[config.mk]
export PLATFORM = ihp-sg13g2
export DESIGN_NAME = peak_phase_extract_flat
export DESIGN_NICKNAME = d
export VERILOG_FILES = /design/src/rtl/peak_phase_extract_if.sv /design/src/rtl/peak_phase_extract.sv /design/src/flat_wrapper.sv
export SDC_FILE = /design/constraint.sdc
export NUM_CORES = 1
export LEC_CHECK = 0
export ABC_CLOCK_PERIOD_IN_PS = 4600
export BUFFER_PORTS_ARGS = -buffer_cell sg13g2_buf_4
export CAP_MARGIN = 20
export CELL_PAD_IN_SITES_DETAIL_PLACEMENT = 0
export CELL_PAD_IN_SITES_GLOBAL_PLACEMENT = 2
export CORE_AREA = 17 17 281 284
export CTS_CLUSTER_DIAMETER = 80
export DETAILED_ROUTE_END_ITERATION = 7
export DIE_AREA = 0 0 298 301
export PLACE_DENSITY_LB_ADDON = 0.1
export SLEW_MARGIN = 0
export SYNTH_ARGS = -nofsm -noshare
export SYNTH_HDL_FRONTEND = slang
export SYNTH_SLANG_ARGS = --single-unit
export TNS_END_PERCENT = 10
[constraint.sdc]
create_clock -name clk -period 4.6 [get_ports clk]
set_input_delay 0.92 -clock clk [delete_from_list [all_inputs] [get_ports clk]]
set_output_delay 0.92 -clock clk [all_outputs]
set_load 0.05 [all_outputs]
[src/rtl/peak_phase_extract_if.sv]
// Stream bundle for peak_phase_extract: the FFT magnitude/phase sink
// stream coming in and the single-beat frequency/phase result going out.
interface peak_phase_extract_if #(
    parameter int MWIDTH = 25
);
    // Sink side: one beat per FFT bin, framed by sop/eop
    logic              sink_valid;
    logic              sink_sop;
    logic              sink_eop;
    logic [MWIDTH-1:0] sink_mag;
    logic [15:0]       sink_phase;

    // Source side: one result beat per antenna triplet, plus error pulse
    logic              source_valid;
    logic              source_sop;
    logic              source_eop;
    logic [23:0]       source_freq;
    logic [15:0]       source_phaseA;
    logic [15:0]       source_phaseB;
    logic              source_error;

    // Upstream producer / result consumer side
    modport master (
        output sink_valid, sink_sop, sink_eop, sink_mag, sink_phase,
        input  source_valid, source_sop, source_eop, source_freq,
               source_phaseA, source_phaseB, source_error
    );

    // The extractor itself
    modport slave (
        input  sink_valid, sink_sop, sink_eop, sink_mag, sink_phase,
        output source_valid, source_sop, source_eop, source_freq,
               source_phaseA, source_phaseB, source_error
    );
endinterface

[src/rtl/peak_phase_extract.sv]
// Peak/phase extractor at the tail of the FFT magnitude chain.
// Takes three back-to-back packets (antenna 0, 1, 2), finds the strongest
// bin of antenna 0 inside [BIN_LO, BIN_HI], grabs the phase of that bin in
// all three packets and emits one beat with the peak frequency and the two
// wrapped phase differences relative to antenna 0.
module peak_phase_extract #(
    parameter int          FFT    = 11,
    parameter int          MWIDTH = 25,
    parameter int unsigned FS_HZ  = 20000000,
    parameter int          BIN_LO = 1,
    parameter int          BIN_HI = 1023
) (
    input logic                  clk,
    input logic                  reset,
    peak_phase_extract_if.slave  bus
);

    // Frequency product is bin (FFT bits) times a 32-bit sample rate
    localparam int              PW       = FFT + 32;
    localparam logic [FFT-1:0]  LAST_BIN = '1;
    localparam logic [FFT-1:0]  LO_BIN   = FFT'(BIN_LO);
    localparam logic [FFT-1:0]  HI_BIN   = FFT'(BIN_HI);

    typedef enum logic [2:0] {
        IDLE,
        SCAN0,
        GAP1,
        SCAN1,
        GAP2,
        SCAN2,
        EMIT
    } state_t;

    state_t             state_q;
    logic [FFT-1:0]     binCnt_q;
    logic [MWIDTH-1:0]  maxMag_q;
    logic [FFT-1:0]     peakBin_q;
    logic [15:0]        ph0_q;
    logic [15:0]        ph1_q;
    logic [15:0]        ph2_q;

    logic               srcValid_q;
    logic               srcError_q;
    logic [23:0]        srcFreq_q;
    logic [15:0]        srcPhaseA_q;
    logic [15:0]        srcPhaseB_q;

    logic [FFT-1:0]     curBin;
    logic               isLast;
    logic               eopBad;
    logic               beatActive;
    logic [1:0]         beatIdx;
    logic               structErr;
    logic               beatErr;
    state_t             beatNext;

    logic [PW-1:0]      freqProd;
    logic [PW-1:0]      freqScaled;
    logic [23:0]        freqSat;
    logic [15:0]        phaseA_d;
    logic [15:0]        phaseB_d;

    // Phase difference in 17 bits, folded back into [-pi, pi) with PI = 25736
    function automatic logic [15:0] wrapDiff(input logic [15:0] a, input logic [15:0] b);
        logic signed [16:0] d;
        d = $signed({a[15], a}) - $signed({b[15], b});
        if (d >= 17'sd25736) begin
            d = d - 17'sd51472;
        end else if (d < -17'sd25736) begin
            d = d + 17'sd51472;
        end
        return d[15:0];
    endfunction

    // Classify the current beat: which antenna packet it belongs to (if any),
    // whether it breaks framing, and where the FSM goes after it. A sop always
    // restarts the bin count, so a misplaced sop is treated as bin 0 of a new
    // antenna-0 packet rather than dropped.
    always_comb begin
        curBin     = bus.sink_sop ? '0 : binCnt_q;
        isLast     = (curBin == LAST_BIN);
        eopBad     = (bus.sink_eop != isLast);
        beatActive = 1'b0;
        beatIdx    = 2'd0;
        structErr  = 1'b0;
        beatNext   = state_q;

        if (bus.sink_valid) begin
            unique case (state_q)
                IDLE, EMIT: begin
                    if (bus.sink_sop) begin
                        beatActive = 1'b1;
                        beatIdx    = 2'd0;
                    end
                end
                SCAN0: begin
                    beatActive = 1'b1;
                    beatIdx    = 2'd0;
                    structErr  = bus.sink_sop;
                end
                SCAN1, SCAN2: begin
                    beatActive = 1'b1;
                    structErr  = bus.sink_sop;
                    if (bus.sink_sop) begin
                        beatIdx = 2'd0;
                    end else begin
                        beatIdx = (state_q == SCAN1) ? 2'd1 : 2'd2;
                    end
                end
                GAP1, GAP2: begin
                    if (bus.sink_sop) begin
                        beatActive = 1'b1;
                        beatIdx    = (state_q == GAP1) ? 2'd1 : 2'd2;
                    end else begin
                        structErr  = 1'b1;
                    end
                end
                default: begin
                end
            endcase
        end

        beatErr = structErr | (beatActive & eopBad);

        if (beatActive) begin
            if (eopBad) begin
                beatNext = IDLE;
            end else if (bus.sink_eop) begin
                unique case (beatIdx)
                    2'd0:    beatNext = GAP1;
                    2'd1:    beatNext = GAP2;
                    default: beatNext = EMIT;
                endcase
            end else begin
                unique case (beatIdx)
                    2'd0:    beatNext = SCAN0;
                    2'd1:    beatNext = SCAN1;
                    default: beatNext = SCAN2;
                endcase
            end
        end
    end

    // Second pipeline stage: scale the peak bin to Hz and wrap the phase
    // differences from the values captured during the three scans.
    always_comb begin
        freqProd   = PW'(peakBin_q) * PW'(FS_HZ);
        freqScaled = freqProd >> FFT;
        freqSat    = (|freqScaled[PW-1:24]) ? 24'hFFFFFF : freqScaled[23:0];
        phaseA_d   = wrapDiff(ph1_q, ph0_q);
        phaseB_d   = wrapDiff(ph2_q, ph0_q);
    end

    // Main FSM with the scan datapath and the registered result/error outputs.
    // The bin at BIN_LO is stored unconditionally so an all-zero window still
    // reports BIN_LO; later bins replace it only on a strictly larger magnitude.
    always_ff @(posedge clk or posedge reset) begin
        if (reset) begin
            state_q     <= IDLE;
            binCnt_q    <= '0;
            maxMag_q    <= '0;
            peakBin_q   <= '0;
            ph0_q       <= '0;
            ph1_q       <= '0;
            ph2_q       <= '0;
            srcValid_q  <= 1'b0;
            srcError_q  <= 1'b0;
            srcFreq_q   <= '0;
            srcPhaseA_q <= '0;
            srcPhaseB_q <= '0;
        end else begin
            srcValid_q <= 1'b0;
            srcError_q <= beatErr;

            if (bus.sink_valid) begin
                binCnt_q <= curBin + 1'b1;
            end

            if (state_q == EMIT) begin
                srcValid_q  <= 1'b1;
                srcFreq_q   <= freqSat;
                srcPhaseA_q <= phaseA_d;
                srcPhaseB_q <= phaseB_d;
            end

            if (beatActive) begin
                unique case (beatIdx)
                    2'd0: begin
                        if (curBin == LO_BIN) begin
                            maxMag_q  <= bus.sink_mag;
                            peakBin_q <= curBin;
                            ph0_q     <= bus.sink_phase;
                        end else if ((curBin > LO_BIN) && (curBin <= HI_BIN) &&
                                     (bus.sink_mag > maxMag_q)) begin
                            maxMag_q  <= bus.sink_mag;
                            peakBin_q <= curBin;
                            ph0_q     <= bus.sink_phase;
                        end
                    end
                    2'd1: begin
                        if (curBin == peakBin_q) begin
                            ph1_q <= bus.sink_phase;
                        end
                    end
                    default: begin
                        if (curBin == peakBin_q) begin
                            ph2_q <= bus.sink_phase;
                        end
                    end
                endcase
            end

            if (beatActive) begin
                state_q <= beatNext;
            end else if (beatErr) begin
                state_q <= IDLE;
            end else if (state_q == EMIT) begin
                state_q <= IDLE;
            end
        end
    end

    assign bus.source_valid  = srcValid_q;
    assign bus.source_sop    = srcValid_q;
    assign bus.source_eop    = srcValid_q;
    assign bus.source_freq   = srcFreq_q;
    assign bus.source_phaseA = srcPhaseA_q;
    assign bus.source_phaseB = srcPhaseB_q;
    assign bus.source_error  = srcError_q;

endmodule

[src/flat_wrapper.sv]
// flat-port wrapper written by rule: the top's interface ports become plain ports
module peak_phase_extract_flat 
#(
    parameter int          FFT    = 11,
    parameter int          MWIDTH = 25,
    parameter int unsigned FS_HZ  = 20000000,
    parameter int          BIN_LO = 1,
    parameter int          BIN_HI = 1023
)
  (clk, reset, bus_sink_valid, bus_sink_sop, bus_sink_eop, bus_sink_mag, bus_sink_phase, bus_source_valid, bus_source_sop, bus_source_eop, bus_source_freq, bus_source_phaseA, bus_source_phaseB, bus_source_error);
  peak_phase_extract_if #(.MWIDTH(MWIDTH)) bus_i ();
  input logic clk;
  input logic reset;
  input wire logic [$bits(bus_i.sink_valid)-1:0] bus_sink_valid;
  input wire logic [$bits(bus_i.sink_sop)-1:0] bus_sink_sop;
  input wire logic [$bits(bus_i.sink_eop)-1:0] bus_sink_eop;
  input wire logic [$bits(bus_i.sink_mag)-1:0] bus_sink_mag;
  input wire logic [$bits(bus_i.sink_phase)-1:0] bus_sink_phase;
  output wire logic [$bits(bus_i.source_valid)-1:0] bus_source_valid;
  output wire logic [$bits(bus_i.source_sop)-1:0] bus_source_sop;
  output wire logic [$bits(bus_i.source_eop)-1:0] bus_source_eop;
  output wire logic [$bits(bus_i.source_freq)-1:0] bus_source_freq;
  output wire logic [$bits(bus_i.source_phaseA)-1:0] bus_source_phaseA;
  output wire logic [$bits(bus_i.source_phaseB)-1:0] bus_source_phaseB;
  output wire logic [$bits(bus_i.source_error)-1:0] bus_source_error;
  assign bus_i.sink_valid = bus_sink_valid;
  assign bus_i.sink_sop = bus_sink_sop;
  assign bus_i.sink_eop = bus_sink_eop;
  assign bus_i.sink_mag = bus_sink_mag;
  assign bus_i.sink_phase = bus_sink_phase;
  assign bus_source_valid = bus_i.source_valid;
  assign bus_source_sop = bus_i.source_sop;
  assign bus_source_eop = bus_i.source_eop;
  assign bus_source_freq = bus_i.source_freq;
  assign bus_source_phaseA = bus_i.source_phaseA;
  assign bus_source_phaseB = bus_i.source_phaseB;
  assign bus_source_error = bus_i.source_error;
  peak_phase_extract #(.FFT(FFT), .MWIDTH(MWIDTH), .FS_HZ(FS_HZ), .BIN_LO(BIN_LO), .BIN_HI(BIN_HI)) u_core (.clk(clk), .reset(reset), .bus(bus_i));
endmodule
## After elaboration in Yosys (flattened, before gate mapping)

Index checks and enable logic that the tools add are counted.
Widths: inputs -> output; s select.

| operators by class | value |
|---|---|
| equality and inequality tests | 11 |
| $lt $le $gt $ge | 7 |
| multiplexer cells | 32 |
| add/sub/neg operators | 7 |
| reduce and logical (&&, ||, !) cells | 14 |
| bitwise logic cells | 3 |
| multipliers | 1 |

Operator list:

| operator | number |
|---|---|
| $mux 16 | 6 |
| $mux 25 | 2 |
| $ge 17x16->1 const B | 2 |
| $lt 17x16->1 const B | 2 |
| $sub 16x16->17 | 2 |
| $mux 11 | 3 |
| $add 16x15->16 const B | 2 |
| $sub 16x15->16 const B | 2 |
| $mul 11x17->28 const B | 1 |
| $gt 25x25->1 | 1 |
| $mux 24 | 1 |
| $mux 3 | 5 |
| $pmux 3 s2 | 2 |
| $add 11x1->11 const B | 1 |
| $eq 11x1->1 const B | 1 |
| $eq 11x11->1 | 1 |
| $eq 11x11->1 const B | 1 |
| $gt 11x1->1 const B | 1 |
| $le 11x10->1 const B | 1 |
| $mux 2 | 5 |
| $eq 3x3->1 const B | 3 |
| $reduce_and 3->1 | 3 |
| $eq 3x2->1 const B | 2 |
| $reduce_or 2->1 | 3 |
| other kinds (16) | 22 |

| word-level totals | value |
|---|---|
| output and inout port bits | 60 |
| bits of input ports | 46 |
| bits in registers | 156 |
| logic and storage cells | 87 |

## Longest topological paths before layout

Gate-level depths: netlist of the first run.

| depth | value |
|---|---|
| word-level depth | 10 |
| gate-level depth with buffers | 24 |
| mapped depth without buffers | 17 |

## Worst setup path after synthesis of the first run

Ideal clock, no wire load.

| timing path | value |
|---|---|
| path kind | input to register |
| start point | input port bus_sink_mag[1] |
| end point | register u_core.ph0_q[15] |
| path buffers | 2 |
| setup slack | 1709 ps |
| library setup time | 119 ps |
| data required time | 4481 ps |
| data arrival time | 2771 ps |
| cell stages on the path | 18 |
| path through | nand2b_1 -> a221oi_1 -> o21ai_1 -> a21o_1 -> a21oi_1 -> nor3_1 -> a221oi_1 -> or3_1 -> a221oi_1 -> nor3_1 -> nand2_1 -> a21oi_1 -> a21oi_1 -> nor2b_1 -> o21ai_1 -> buf_1 -> buf_1 -> mux2_1 |

| between the ends | value |
|---|---|
| longest elaborated chain between the ends | 4 |

Ends and longest elaborated chain:

| item | RTL line | text |
|---|---|---|
| start, declared | flat_wrapper.sv:17 | `input wire logic [$bits(bus_i.sink_mag)-1:0] bus_sink_mag;` |
| $gt 25x25->1 | peak_phase_extract.sv:194 | `(bus.sink_mag > maxMag_q)) begin` |
| $logic_and 1x1->1 | peak_phase_extract.sv:193 | `end else if ((curBin > LO_BIN) && (curBin <= HI_BIN) &&` |
| $reduce_bool 2->1 (no source line) | n/a |  |
| $reduce_and 3->1 (no source line) | n/a |  |
| end signal, assigned | peak_phase_extract.sv:192 | `ph0_q <= bus.sink_phase;` |
| end signal, assigned | peak_phase_extract.sv:197 | `ph0_q <= bus.sink_phase;` |
| end, declared | peak_phase_extract.sv:38 | `logic [15:0] ph0_q;` |

Every way passes these cells.
A chain may end at the register's enable or synchronous reset.

## Final worst setup path of the first run

| timing path | value |
|---|---|
| start point | register u_core.peakBin_q[9] |
| end point | register u_core.srcFreq_q[21], in the netlist u_core.bus.source_freq[21] |

| between the ends | value |
|---|---|
| longest elaborated chain between the ends | 2 |

Ends and longest elaborated chain:

| item | RTL line | text |
|---|---|---|
| start, declared | peak_phase_extract.sv:37 | `logic [FFT-1:0] peakBin_q;` |
| start signal, assigned | peak_phase_extract.sv:191 | `peakBin_q <= curBin;` |
| start signal, assigned | peak_phase_extract.sv:196 | `peakBin_q <= curBin;` |
| $mul 11x17->28 | peak_phase_extract.sv:147 | `freqProd = PW'(peakBin_q) * PW'(FS_HZ);` |
| $mux 24 | peak_phase_extract.sv:149 | `freqSat = (\|freqScaled[PW-1:24]) ? 24'hFFFFFF : freqScaled[23:0];` |
| end signal, assigned | peak_phase_extract.sv:181 | `srcFreq_q <= freqSat;` |
| end, declared | peak_phase_extract.sv:44 | `logic [23:0] srcFreq_q;` |

Every way passes these cells.

==> results of run 1 <==
worst max-delay path by stage:
stage | from | endpoint | cells past startpoint
2_1_floorplan | reset | u_core.binCnt_q[0]$_DFFE_PP0P_ | 1
3_3_place_gp | u_core.peakBin_q[8]$_DFFE_PP0P_ | u_core.bus.source_freq[21]$_DFFE_PP0P_ | 18
3_5_place_dp | bus_sink_mag[0] | u_core.maxMag_q[6]$_DFFE_PP0P_ | 19
4_1_cts | u_core.peakBin_q[7]$_DFFE_PP0P_ | u_core.bus.source_freq[21]$_DFFE_PP0P_ | 19
5_1_grt | u_core.peakBin_q[7]$_DFFE_PP0P_ | u_core.bus.source_freq[21]$_DFFE_PP0P_ | 19
6_report | u_core.peakBin_q[9]$_DFFE_PP0P_ | u_core.bus.source_freq[21]$_DFFE_PP0P_ | 19
worst min-delay path, stage by stage (launching register included):
cell and delay [ps]:
dfrbpq_1 170, nand2_1 40, o21ai_1 40
report_power, final:
| group | internal, mW | switching, mW |
|---|---|---|
| clock | 1.03 | 0.477 |
| combinational | 1.80 | 2.68 |
| sequential | 2.11 | 0.176 |
cells in the final DEF, fill, tap and decap left out, types with 15 or more instances in the layout:
master    instances
a21o_1           40
nor4_1           19
a22oi_1          74
nand3_1          71
buf_1           154
o21ai_1         250
nand2b_1         75
nor2b_1          67
buf_8            33
a221oi_1         41
or2_1            28
xor2_1           66
nor3_1           63
nand2_1         207
nor2_1          165
a21oi_1         132
inv_1           111
xnor2_1         137
and2_1           40
buf_4           105
buf_16           16
nand4_1          15
mux2_1           79
dfrbpq_1        156
layer usage:
| metal | up-vias | global-route usage [%] | share of wire [%] |
|---|---|---|---|
| Metal3 | 239 | 16.8 | 50 |
| Metal2 | 6640 | 20.5 | 47 |
| Metal1 | 7491 | - | - |
| Metal4 | 11 | 0.197 | 2.6 |
| Metal5 | - | 0.0496 | 0.13 |
cell usage after synthesis (3+ instances only):
cell type,count,share of area [%]
xnor2_1,137,7.2
inv_1,107,2.1
a21oi_1,132,4.3
nor2b_1,67,2.2
nor4_2,3,0.24
a21o_1,40,1.8
xor2_1,66,3.5
nor4_1,19,0.75
nand3_1,71,2.3
and2_1,40,1.3
o21ai_1,250,8.2
nand4_1,15,0.59
buf_1,157,4.1
buf_8,18,1.5
and3_1,12,0.55
and4_1,8,0.42
nor2_1,165,4.3
buf_2,52,1.7
a21oi_2,5,0.26
or3_1,7,0.32
buf_4,15,0.79
nand2_1,207,5.4
mux2_1,79,5.2
nand3b_1,11,0.51
nand2b_1,75,2.5
nor3_1,63,2.1
buf_16,6,0.98
dfrbpq_1,156,28
or4_1,4,0.21
a22oi_1,74,2.9
or2_1,28,0.92
a221oi_1,41,2.2
registers in the layout, indices dropped and copies added (netlist names), 3 cells and up:
name / count
u_core.ph2_q: 16
u_core.maxMag_q: 25
u_core.bus.source_phaseA: 16
u_core.peakBin_q: 11
u_core.state_q: 3
u_core.bus.source_freq: 24
u_core.ph0_q: 16
u_core.bus.source_phaseB: 16
u_core.ph1_q: 16
u_core.binCnt_q: 11
logic make-up after synthesis:
logic type	synth area share (%)
AND/OR/NAND/NOR	25.2
AO/OA/AOI/OAI	19.8
buffers and inverters	11.3
XOR/XNOR	10.7
flip-flops	27.7
multiplexers	5.40
layout make-up:
type                            count  share of cell area (%)
Sequential cell                   156                    26.1
Clock buffer                       49                    5.13
Clock inverter                      4                  0.0743
Multi-Input combinational cell   1634                    57.5
Inverter                          109                    2.04
Timing Repair Buffer              263                    9.14
==> impl_results.md, run 1 <==
- Initial Util: 39.6%
- CP delay by family, top: compound AO/OA/AOI/OAI gates
- WHS Path Cells: 2
- Detail Route Antenna Nets: 0
- Run status: finished, violations left
- GRT overflow: 0
- Final setup violation count: 0
- Final WS setup: 1080 ps
- Mapped cell area: 27,600 sq um
- Vias in the first global route: 14,900
- Worst R2R End: u_core.bus.source_freq[21]$_DFFE_PP0P_
- WHS: 282 ps
- DR iter-0 viols: 825
- Area Overhead vs Synth: 6.07%
- Worst path max stage delay: 400 ps
- CTS tree: done
- Post-CTS setup repair buffer count: 0
- Final TNS setup: 0 ps
- Final net count: 2,259
- Dpl cells: 2,162
- DIE AREA: 89,700 sq um
- Crit-path most repeated cell: a221oi_1
- Worst Path Arrival: 3790 ps
- HP Start: u_core.bus.source_phaseA[11]$_DFFE_PP0P_
- Slew of the pin with the lowest slew margin: 599 ps
- Tap cells: 0
- Post-synthesis net count: 2,193
- Sequential Area: 7640 sq um
- Global-route wire length before repair: 98.8 mm
- Row Count: 70
- Total Wirelength: 63.5 mm
- Final period util: 76.5%
- Fraction of layout cells with a size suffix above 1: 8.22%
- Residual DRC: 0
- Maximum clock path buffer count: 3
- Die Wd: 298 um
- Skew-Pair Late Insertion Delay: 400 ps
- Final core occ: 42.0%
- Primary FF master, synth: dfrbpq_1
- WP buf/inv: 2
- Crit-path cells: buf_1, buf_1, nand2_1, a21oi_1, a221oi_1, xnor2_1, nor2_1, o21ai_1, a21oi_1, nand3b_1, a221oi_1, a221oi_1, o21ai_1, a22oi_1, or2_1, a21o_1, a221oi_1, xor2_1, a22oi_1
- Max-fanout violation count: 1
- Register-to-Register Path Depth: 19
- CTS resizes: 0
- CP Launch Type: flop
- Post-route cell area: 29,300 sq um
- Slew headroom: 76.1%
- Core ar.: 69,700 sq um
- Total clock buffers created by CTS: 49
- Diode count: 0
- Hold EP: u_core.bus.source_phaseA[11]$_DFFE_PP0P_
- CTS clk-pin slew, worst paths: 30 ps
- Global Route Usage Sum: 9.29%
- Synth unique cells: 44
- Drt pass-1 iters: 4
- RSZ-0062 raised after global routing: false
- Vias post-DR: 14,400
- RD Place Congestion: 0.498
- Htree depth: 5
- Failing checks: max-fanout violations
- Area occupied by multi-input gates: 16,900 sq um
- Worst Hold Class: flop to flop
- Clock Skew: 26.6 ps
- Avg Vias per Cell: 6.49
- Fill cells: 4,505
- Maxcap violations: 0
- Worst slack, placed: 1020 ps
- Min cycle time layout: 3520 ps
- Post-CTS Hold Fix Bufs: 0
- CTS sink count: 156
- Largest net degree at the start of global routing: 17
- Max Slew Vio Count: 0
- Leakage: 2650 nW
- DP Area: 27,800 sq um
- Synthesized flop and latch total: 156
- Worst vdd ir: 5.83 mV
- Reg-to-reg startpoint: u_core.peakBin_q[9]$_DFFE_PP0P_
- WL Metal2: 30.0 mm
- Final Hold Violating Endpoints: 0
- Wirelength per Cell: 28.7 um
- Crit end category: flop
- Die Ht: 301 um
- Kind of critical path: flop to flop
- Non-Filler Instances: 2,215
- Synthesis Warnings: 1
- Total Power: 8.28 mW
- Top-Level Pins: 106
- Synth Instances: 2,147
- Slowest cell on crit path: a221oi_1
- Avg Cell Area, Syn: 12.9 sq um
- Worst-path fanout max: 8
- Number of port buffers: 105
- Hpwl dp: 52.1 mm
- Initial antenna violation count: 0
- DR WL Metal3: 31.8 mm
- Fmax: 284 MHz
- CTS root buf: buf_8
- Sequential share of the synthesized area: 27.7%
- DR WL Metal4: 1.66 mm
- Pwr dens: 283 nW/um^2
- Critical path required time: 4870 ps
- Worst R2R Setup Slack: 1080 ps
No activity file was read; power rests on OpenSTA's default activity.
==> inputs of run 2 (changes only) <==
Settings changed: ABC_AREA from default to 1, ABC_CLOCK_PERIOD_IN_PS 4600 to 3600, CORE_AREA 17 17 281 284 to 17 17 268 271, DIE_AREA 0 0 298 301 to 0 0 285 288.
Clock period 4.6 ns to 3.6 ns, I/O delays scaled along.
==> run 2 against run 1 <==
Effect of this change:
- sequential power is 24% higher
- total power decreased by 3.9%
- synthesized cell count fell by 8.8%
- via count down 17%
- the flow still finishes with violations (max-fanout violations)
- register-to-register slack got worse by 470 ps
- critical path type unchanged
- largest power group unchanged
- cell area down 10%
- area after synthesis down 14%
- largest cell class unchanged
- clock skew down 12 ps
- die area decreased by 8.5%
- sequential share of layout area grew 2.9 points
- wire length fell by 22%
- first-iteration DRC count is 46% lower
==> impl_results.md, run 2 <==
- Post-CTS Hold Fix Bufs: 0 (unchanged)
- CP Launch Type: flop
- Crit-path most repeated cell: nand2_2
- Slowest cell on crit path: nand3_1
- Number of flip-flops in the largest register: 25 (unchanged)
- Number of port buffers: 105 (unchanged)
- Area Overhead vs Synth: 11.2%
- Crit path capture: u_core.bus.source_freq[3]$_DFFE_PP0P_
- CTS sink count: 156 (unchanged)
- Synth area leader: dfrbpq_1
- GRT overflow: 0 (unchanged)
- Avg Cell Area, Syn: 12.1 sq um (-6.0%)
- RSZ-0062 raised after global routing: false
- Min cycle time layout: 2990 ps (-531 ps)
- Area occupied by multi-input gates: 13,300 sq um (-21%)
- Slew of the pin with the lowest slew margin: 405 ps (-194 ps)
- Diode count: 0 (unchanged)
- Flop pwr share: 35.5% (+7.9 points)
- RD Place Congestion: 0.491 (-1.5%)
- Kind of critical path: flop to flop
- Die Ht: 288 um (-4.3%)
- DIE AREA: 82,100 sq um (-8.5%)
- Vias in the first global route: 12,700 (-14%)
- Final TNS setup: 0 ps (unchanged)
- Maxcap violations: 0 (unchanged)
- Fmax: 335 MHz (+18%)
- Synthesis Warnings: 1 (unchanged)
- Global Route Usage Sum: 8.03% (-1.3 points)
- Max-fanout violation count: 1 (unchanged)
- Crit path from: u_core.peakBin_q[8]$_DFFE_PP0P_
- Initial antenna violation count: 0 (unchanged)
- Synthesized flop and latch total: 156 (unchanged)
- Detail Route Antenna Nets: 0 (unchanged)
- Worst Hold Class: flop to flop
- Fraction of layout cells with a size suffix above 1: 14.8% (+6.6 points)
- Htree depth: 5 (unchanged)
- CTS tree: done
- Post-synthesis net count: 2,005 (-8.6%)
- Avg Vias per Cell: 5.61 (-14%)
- Most common cell after layout, fill and taps aside: nand2_1
- Register-to-Register Path Depth: 26 (+7)
- Die Wd: 285 um (-4.4%)
- Primary FF master, synth: dfrbpq_1
- Core ar.: 62,500 sq um (-10%)
- Synth Instances: 1,959 (-8.8%)
- Max Slew Vio Count: 0 (unchanged)
- Worst Path Arrival: 3240 ps (-550 ps)
- Skew-Pair Late Insertion Delay: 390 ps (about the same)
- Cell internal pwr: 5.18 mW (+4.9%)
- Slew headroom: 83.9% (+7.7 points)
- Run status: finished, violations left
- Synth top area share: 32.3% (+4.6 points)
- Row Count: 66 (-5.7%)
- Reg-to-reg startpoint: u_core.peakBin_q[8]$_DFFE_PP0P_
- Worst R2R Setup Slack: 610 ps (-470 ps)
- Critical path required time: 3850 ps (-1020 ps)
- Gate power share: 40.0% (-14 points)
- Failing checks: max-fanout violations
- Final Hold Violating Endpoints: 0 (unchanged)
- Vias post-DR: 12,000 (-17%)
- Wirelength per Cell: 23.3 um (-19%)
- DR iter-0 viols: 448 (-46%)
- Residual DRC: 0 (unchanged)
- Tap cells: 0 (unchanged)
- P_sw: 2.77 mW (-17%)
- CTS resizes: 0 (unchanged)
- Switching share of power: 34.8% (-5.5 points)
- Synth unique cells: 34 (-23%)
- Worst-path fanout max: 8 (unchanged)
- Post-CTS setup repair buffer count: 0 (unchanged)
- Fill cells: 4,089 (-9.2%)
- Worst R2R End: u_core.bus.source_freq[3]$_DFFE_PP0P_
- Final core occ: 42.2% (+0.12 points)
- Maximum clock path buffer count: 3 (unchanged)
- CTS root buf: buf_8
- Mapped cell area: 23,700 sq um (-14%)
- Drt pass-1 iters: 7 (+3)
- Total Wirelength: 49.7 mm (-22%)
- Global-route wire length before repair: 78.4 mm (-21%)
- Crit end category: flop
- Commonest cells in the synthesized netlist: nand2_1 (404), inv_1 (279), nor2_1 (193)
- Area contributors post-synth: dfrbpq_1 (32%), nand2_1 (12%), xnor2_1 (7.2%), inv_1 (6.4%), nor2_1 (5.9%)
- CTS clk-pin slew, worst paths: 30 ps (about the same)
- Sequential share of the synthesized area: 32.3% (+4.6 points)
- Pwr dens: 302 nW/um^2 (+6.9%)
- Largest net degree at the start of global routing: 17 (unchanged)
- Worst vdd ir: 22.0 mV (+280%)
- Worst slack, placed: 469 ps (-551 ps)
- Hpwl dp: 41.5 mm (-20%)
- Final net count: 2,180 (-3.5%)
- Final period util: 83.0% (+6.5 points)
- Final WS setup: 613 ps (-469 ps)
- Clock Skew: 14.5 ps (-12.1 ps)
- Leakage: 2370 nW (-11%)
- Sequential Area: 7640 sq um (unchanged)
- Final setup violation count: 0 (unchanged)
- Total clock buffers created by CTS: 49 (unchanged)
- Most flop-heavy register: u_core.maxMag_q
- Clk network pwr share: 24.5% (+6.2 points)
- Top-count cell post-synth: nand2_1
- Initial Util: 37.9% (-1.7 points)
- Most frequent cells in the layout: nand2_1 (404), inv_1 (283), nor2_1 (193), dfrbpq_1 (156), o21ai_1 (139)
- Worst path max stage delay: 240 ps (-160 ps)
- Top-Level Pins: 106 (unchanged)
## run 2: cell count changes after synthesis, moves of 48 or more
| cell | change |
|---|---|
| buf_1 | -118 |
| buf_2 | -49 |
| inv_1 | +172 |
| mux2_1 | -79 |
| nand2_1 | +197 |
| nand2_2 | +90 |
| nand3_1 | +61 |
| nor3_1 | -48 |
| o21ai_1 | -111 |
## run 2: cell families after synthesis
group | synth area share [%]
DFF | 32.3
xor gates and xnor gates | 9.37
AOI/OAI and AO/OA | 11.8
buffers and inverters | 11.7
and+or+nand+nor | 34.9
## run 2: area by class of cell
type	count	share of cell area, %
clock inverters	4	0.0826
repair buffers	197	8.36
multi-input cells	1431	50.4
inverters	299	6.44
flip-flops and latches	156	29.0
clock buffers	49	5.71
## run 2: worst min-delay path by stage
stage / endpoint / start / cells past startpoint
floorplan: u_core.ph0_q[15]$_DFFE_PP0P_ / u_core.ph0_q[15]$_DFFE_PP0P_ / 2
global placement: u_core.ph2_q[8]$_DFFE_PP0P_ / u_core.ph2_q[8]$_DFFE_PP0P_ / 2
detailed placement: u_core.ph2_q[12]$_DFFE_PP0P_ / u_core.ph2_q[12]$_DFFE_PP0P_ / 2
CTS: u_core.ph2_q[12]$_DFFE_PP0P_ / u_core.ph2_q[12]$_DFFE_PP0P_ / 2
global route: u_core.ph2_q[12]$_DFFE_PP0P_ / u_core.ph2_q[12]$_DFFE_PP0P_ / 2
finish: u_core.bus.source_phaseB[8]$_DFFE_PP0P_ / u_core.bus.source_phaseB[8]$_DFFE_PP0P_ / 2
## run 2: power groups by stage
stage | logic (mW) | clock network [mW] | registers [mW]
after global placement | 3.18 | 0 | 2.85
final | 3.18 | 1.95 | 2.83
after floorplan | 2.67 | 0 | 2.78
after CTS | 3.21 | 1.99 | 2.83
after detailed placement | 3.20 | 0 | 2.85
after global routing | 3.62 | 2.08 | 2.85
## run 2: per-stage QoR
step	power (mW)	cell area [sq um]	instances	hold WS [ps]
after floorplan	5.45	23700	1959	268
after global placement	6.04	24800	2083	280
after detailed placement	6.06	24800	2083	283
after CTS	8.04	26400	2136	293
after global routing	8.55	26400	2136	305
final	7.96	26400	2136	290
## run 2: critical path, delay by kind of cell (launching register included)
kind	cells	cell delay (ps)
AND/OR/NAND/NOR	13	1110
buffers and inverters	7	810
AO/OA/AOI/OAI	6	710
flip-flops	1	200
## run 2: layer usage
metal   up-vias  wire [um]  GRT usage [%]
Metal1     6600          -              -
Metal2     5282      23300           16.6
Metal3       98      25800           15.5
Metal4        0        654         0.0308
Metal5        -          0              0
==> inputs of run 3 (changes only) <==
Settings changed: ABC_CLOCK_PERIOD_IN_PS 3600 to 2940.
Clock period 3.6 ns to 2.94 ns, I/O delays scaled along.
==> run 3 against run 2 <==
Effect of this change:
- the flow still finishes with violations (max-fanout violations)
- final cell count grew 1.7%
- count of clock-buffer cells in the layout unchanged
- combinational power grew 24%
- utilization is 0.69 points higher
- worst setup slack got worse by 350 ps
- critical path type unchanged
==> impl_results.md, run 3 (synthesis results as in run 2) <==
- Run status: finished, violations left
- Failing checks: max-fanout violations
- Most frequent cells in the layout: nand2_1 (404), inv_1 (282), nor2_1 (192), dfrbpq_1 (152), o21ai_1 (139)
- Detail Route Antenna Nets: 0 (unchanged)
- Max-fanout violation count: 1 (unchanged)
- Critical path required time: 3190 ps (-660 ps)
- Initial antenna violation count: 0 (unchanged)
- Crit-path most repeated cell: o21ai_1
- Total clock buffers created by CTS: 49 (unchanged)
- Htree depth: 5 (unchanged)
- Max Slew Vio Count: 0 (unchanged)
- Min cycle time layout: 2670 ps (-314 ps)
- Worst path max stage delay: 240 ps (about the same)
- Kind of critical path: flop to flop
- Residual DRC: 0 (unchanged)
- Top Metal Used: Metal4
- CTS clk-pin slew, worst paths: 30 ps (about the same)
- WP buf/inv: 7 (unchanged)
- Fill cells: 4,059 (-0.73%)
- Final WS setup: 267 ps (-346 ps)
- DR iter-0 viols: 373 (-17%)
- GRT overflow: 0 (unchanged)
- Die Ht: 288 um (unchanged)
- Maximum clock path buffer count: 3 (unchanged)
- Final period util: 90.9% (+7.9 points)
- Final core occ: 42.8% (+0.69 points)
- Final Hold Violating Endpoints: 0 (unchanged)
- Slew of the pin with the lowest slew margin: 315 ps (-89.3 ps)
- Clock Skew: 13.4 ps (-1.16 ps)
- Global Route Usage Sum: 7.93% (-0.10 points)
- Pwr dens: 366 nW/um^2 (+21%)
- Maxcap violations: 0 (unchanged)
- CTS sink count: 156 (unchanged)
- DR WL Metal3: 25.6 mm (-0.65%)
- CP delay by family, top: simple AND/OR/NAND/NOR gates
- Number of flip-flops in the largest register: 25 (unchanged)
- Die Wd: 285 um (unchanged)
- Fmax: 374 MHz (+12%)
- CTS root buf: buf_8
- Hpwl dp: 41.1 mm (-0.93%)
- Worst vdd ir: 15.7 mV (-29%)
- Slowest cell on crit path: dfrbpq_1
- Initial Util: 37.9% (unchanged)
- WL Metal2: 23.1 mm (-0.52%)
- Area Overhead vs Synth: 13.0%
- Most flop-heavy register: u_core.maxMag_q
- Core ar.: 62,500 sq um (unchanged)
- CTS tree: done
- DR WL Metal4: 502 um (-23%)
- Number of port buffers: 105 (unchanged)
- Slew headroom: 87.4% (+3.6 points)
- Final setup violation count: 0 (unchanged)
- Final net count: 2,217 (+1.7%)
- Leakage: 2350 nW (-0.75%)
- Worst-path fanout max: 8 (unchanged)
- DIE AREA: 82,100 sq um (unchanged)
- Row Count: 66 (unchanged)
- Fraction of layout cells with a size suffix above 1: 15.9% (+1.1 points)
- Most common cell after layout, fill and taps aside: nand2_1
- Vias in the first global route: 12,600 (-0.95%)
- Worst Path Arrival: 2920 ps (-320 ps)
- Diode count: 0 (unchanged)
- Global-route wire length before repair: 77.6 mm (-0.96%)
- Top-Level Pins: 106 (unchanged)
- Largest net degree at the start of global routing: 17 (unchanged)
- Worst Hold Class: flop to flop
- Worst slack, placed: 141 ps (-328 ps)
- Tap cells: 0 (unchanged)
- Skew-Pair Late Insertion Delay: 390 ps (about the same)
- Avg Vias per Cell: 5.57 (-0.68%)
- Vias post-DR: 12,100 (+1.0%)
- Crit end category: flop
- RD Place Congestion: 0.488 (-0.65%)
- Wirelength per Cell: 22.7 um (-2.6%)
- Drt pass-1 iters: 4 (-3)
- Post-CTS Hold Fix Bufs: 0 (unchanged)
- CP Launch Type: flop
- Total Wirelength: 49.3 mm (-0.88%)
## run 3: cell types whose count changed in the layout (fill, tap and decap cells not counted), moves of 4 or more
| cell | before | now |
|---|---|---|
| dfrbpq_2 | 0 | 4 |
| dfrbpq_1 | 156 | 152 |
| buf_1 | 89 | 103 |
| buf_2 | 2 | 12 |
| buf_4 | 106 | 115 |
| buf_8 | 33 | 37 |
## run 3: final cells by class
| cell class | instances | area [sq um] | area share, % |
|---|---|---|---|
| multi-input cells | 1431 | 13300 | 49.6 |
| flip-flops and latches | 156 | 7650 | 28.6 |
| repair buffers | 234 | 2620 | 9.78 |
| inverters | 299 | 1700 | 6.34 |
| clock buffers | 49 | 1500 | 5.62 |
| clock inverters | 4 | 21.8 | 0.0813 |
## run 3: timing repair
action,CTS,global route
resized for setup,0,9
setup endpoints to repair,0,21
setup buffers,0,8
## run 3: per-layer routing
layer / GRT usage (%) / vias to the layer above
Metal1: - / 6668
Metal2: 16.5 / 5354
Metal3: 15.2 / 83
Metal4: 0 / 0
Metal5: 0 / -
## run 3: report_power, final
part / internal, mW / switching, mW
sequential: 3.27 / 0.190
clock: 1.62 / 0.766
combinational: 1.51 / 2.43
total: 6.41 / 3.38
## run 3: path summary, 6_finish.rpt
path	from	to	slack [ps]	depth (start not counted)
min in group asynchronous	reset	u_core.maxMag_q[5]$_DFFE_PP0P_	660	3
worst max-delay path	u_core.peakBin_q[7]$_DFFE_PP0P_	u_core.bus.source_freq[16]$_DFFE_PP0P_	270	25
worst min-delay path	u_core.ph2_q[10]$_DFFE_PP0P_	u_core.ph2_q[10]$_DFFE_PP0P_	290	2
max in group asynchronous	reset	u_core.peakBin_q[0]$_DFFE_PP0P_	1650	6
worst max register to register	u_core.peakBin_q[7]$_DFFE_PP0P_	u_core.bus.source_freq[16]$_DFFE_PP0P_	270	25
worst min register to register	u_core.ph2_q[10]$_DFFE_PP0P_	u_core.ph2_q[10]$_DFFE_PP0P_	290	2
## run 3: worst min-delay path, cell delays in order (launching register included)
cell,delay [ps]
dfrbpq_1,180
nand2_1,40
o21ai_1,40
## run 3: stage by stage
stage               hold slack [ps]  cells  area, sq um  setup TNS [ps]  power (mW)
detailed placement              287   2112        25200               0        7.44
floorplan                       268   1959        23700               0        6.66
CTS                             295   2165        26700               0        9.86
global route                    313   2173        26800           -31.6        10.5
finish                          290   2173        26800               0        9.79
global placement                281   2112        25200               0        7.41
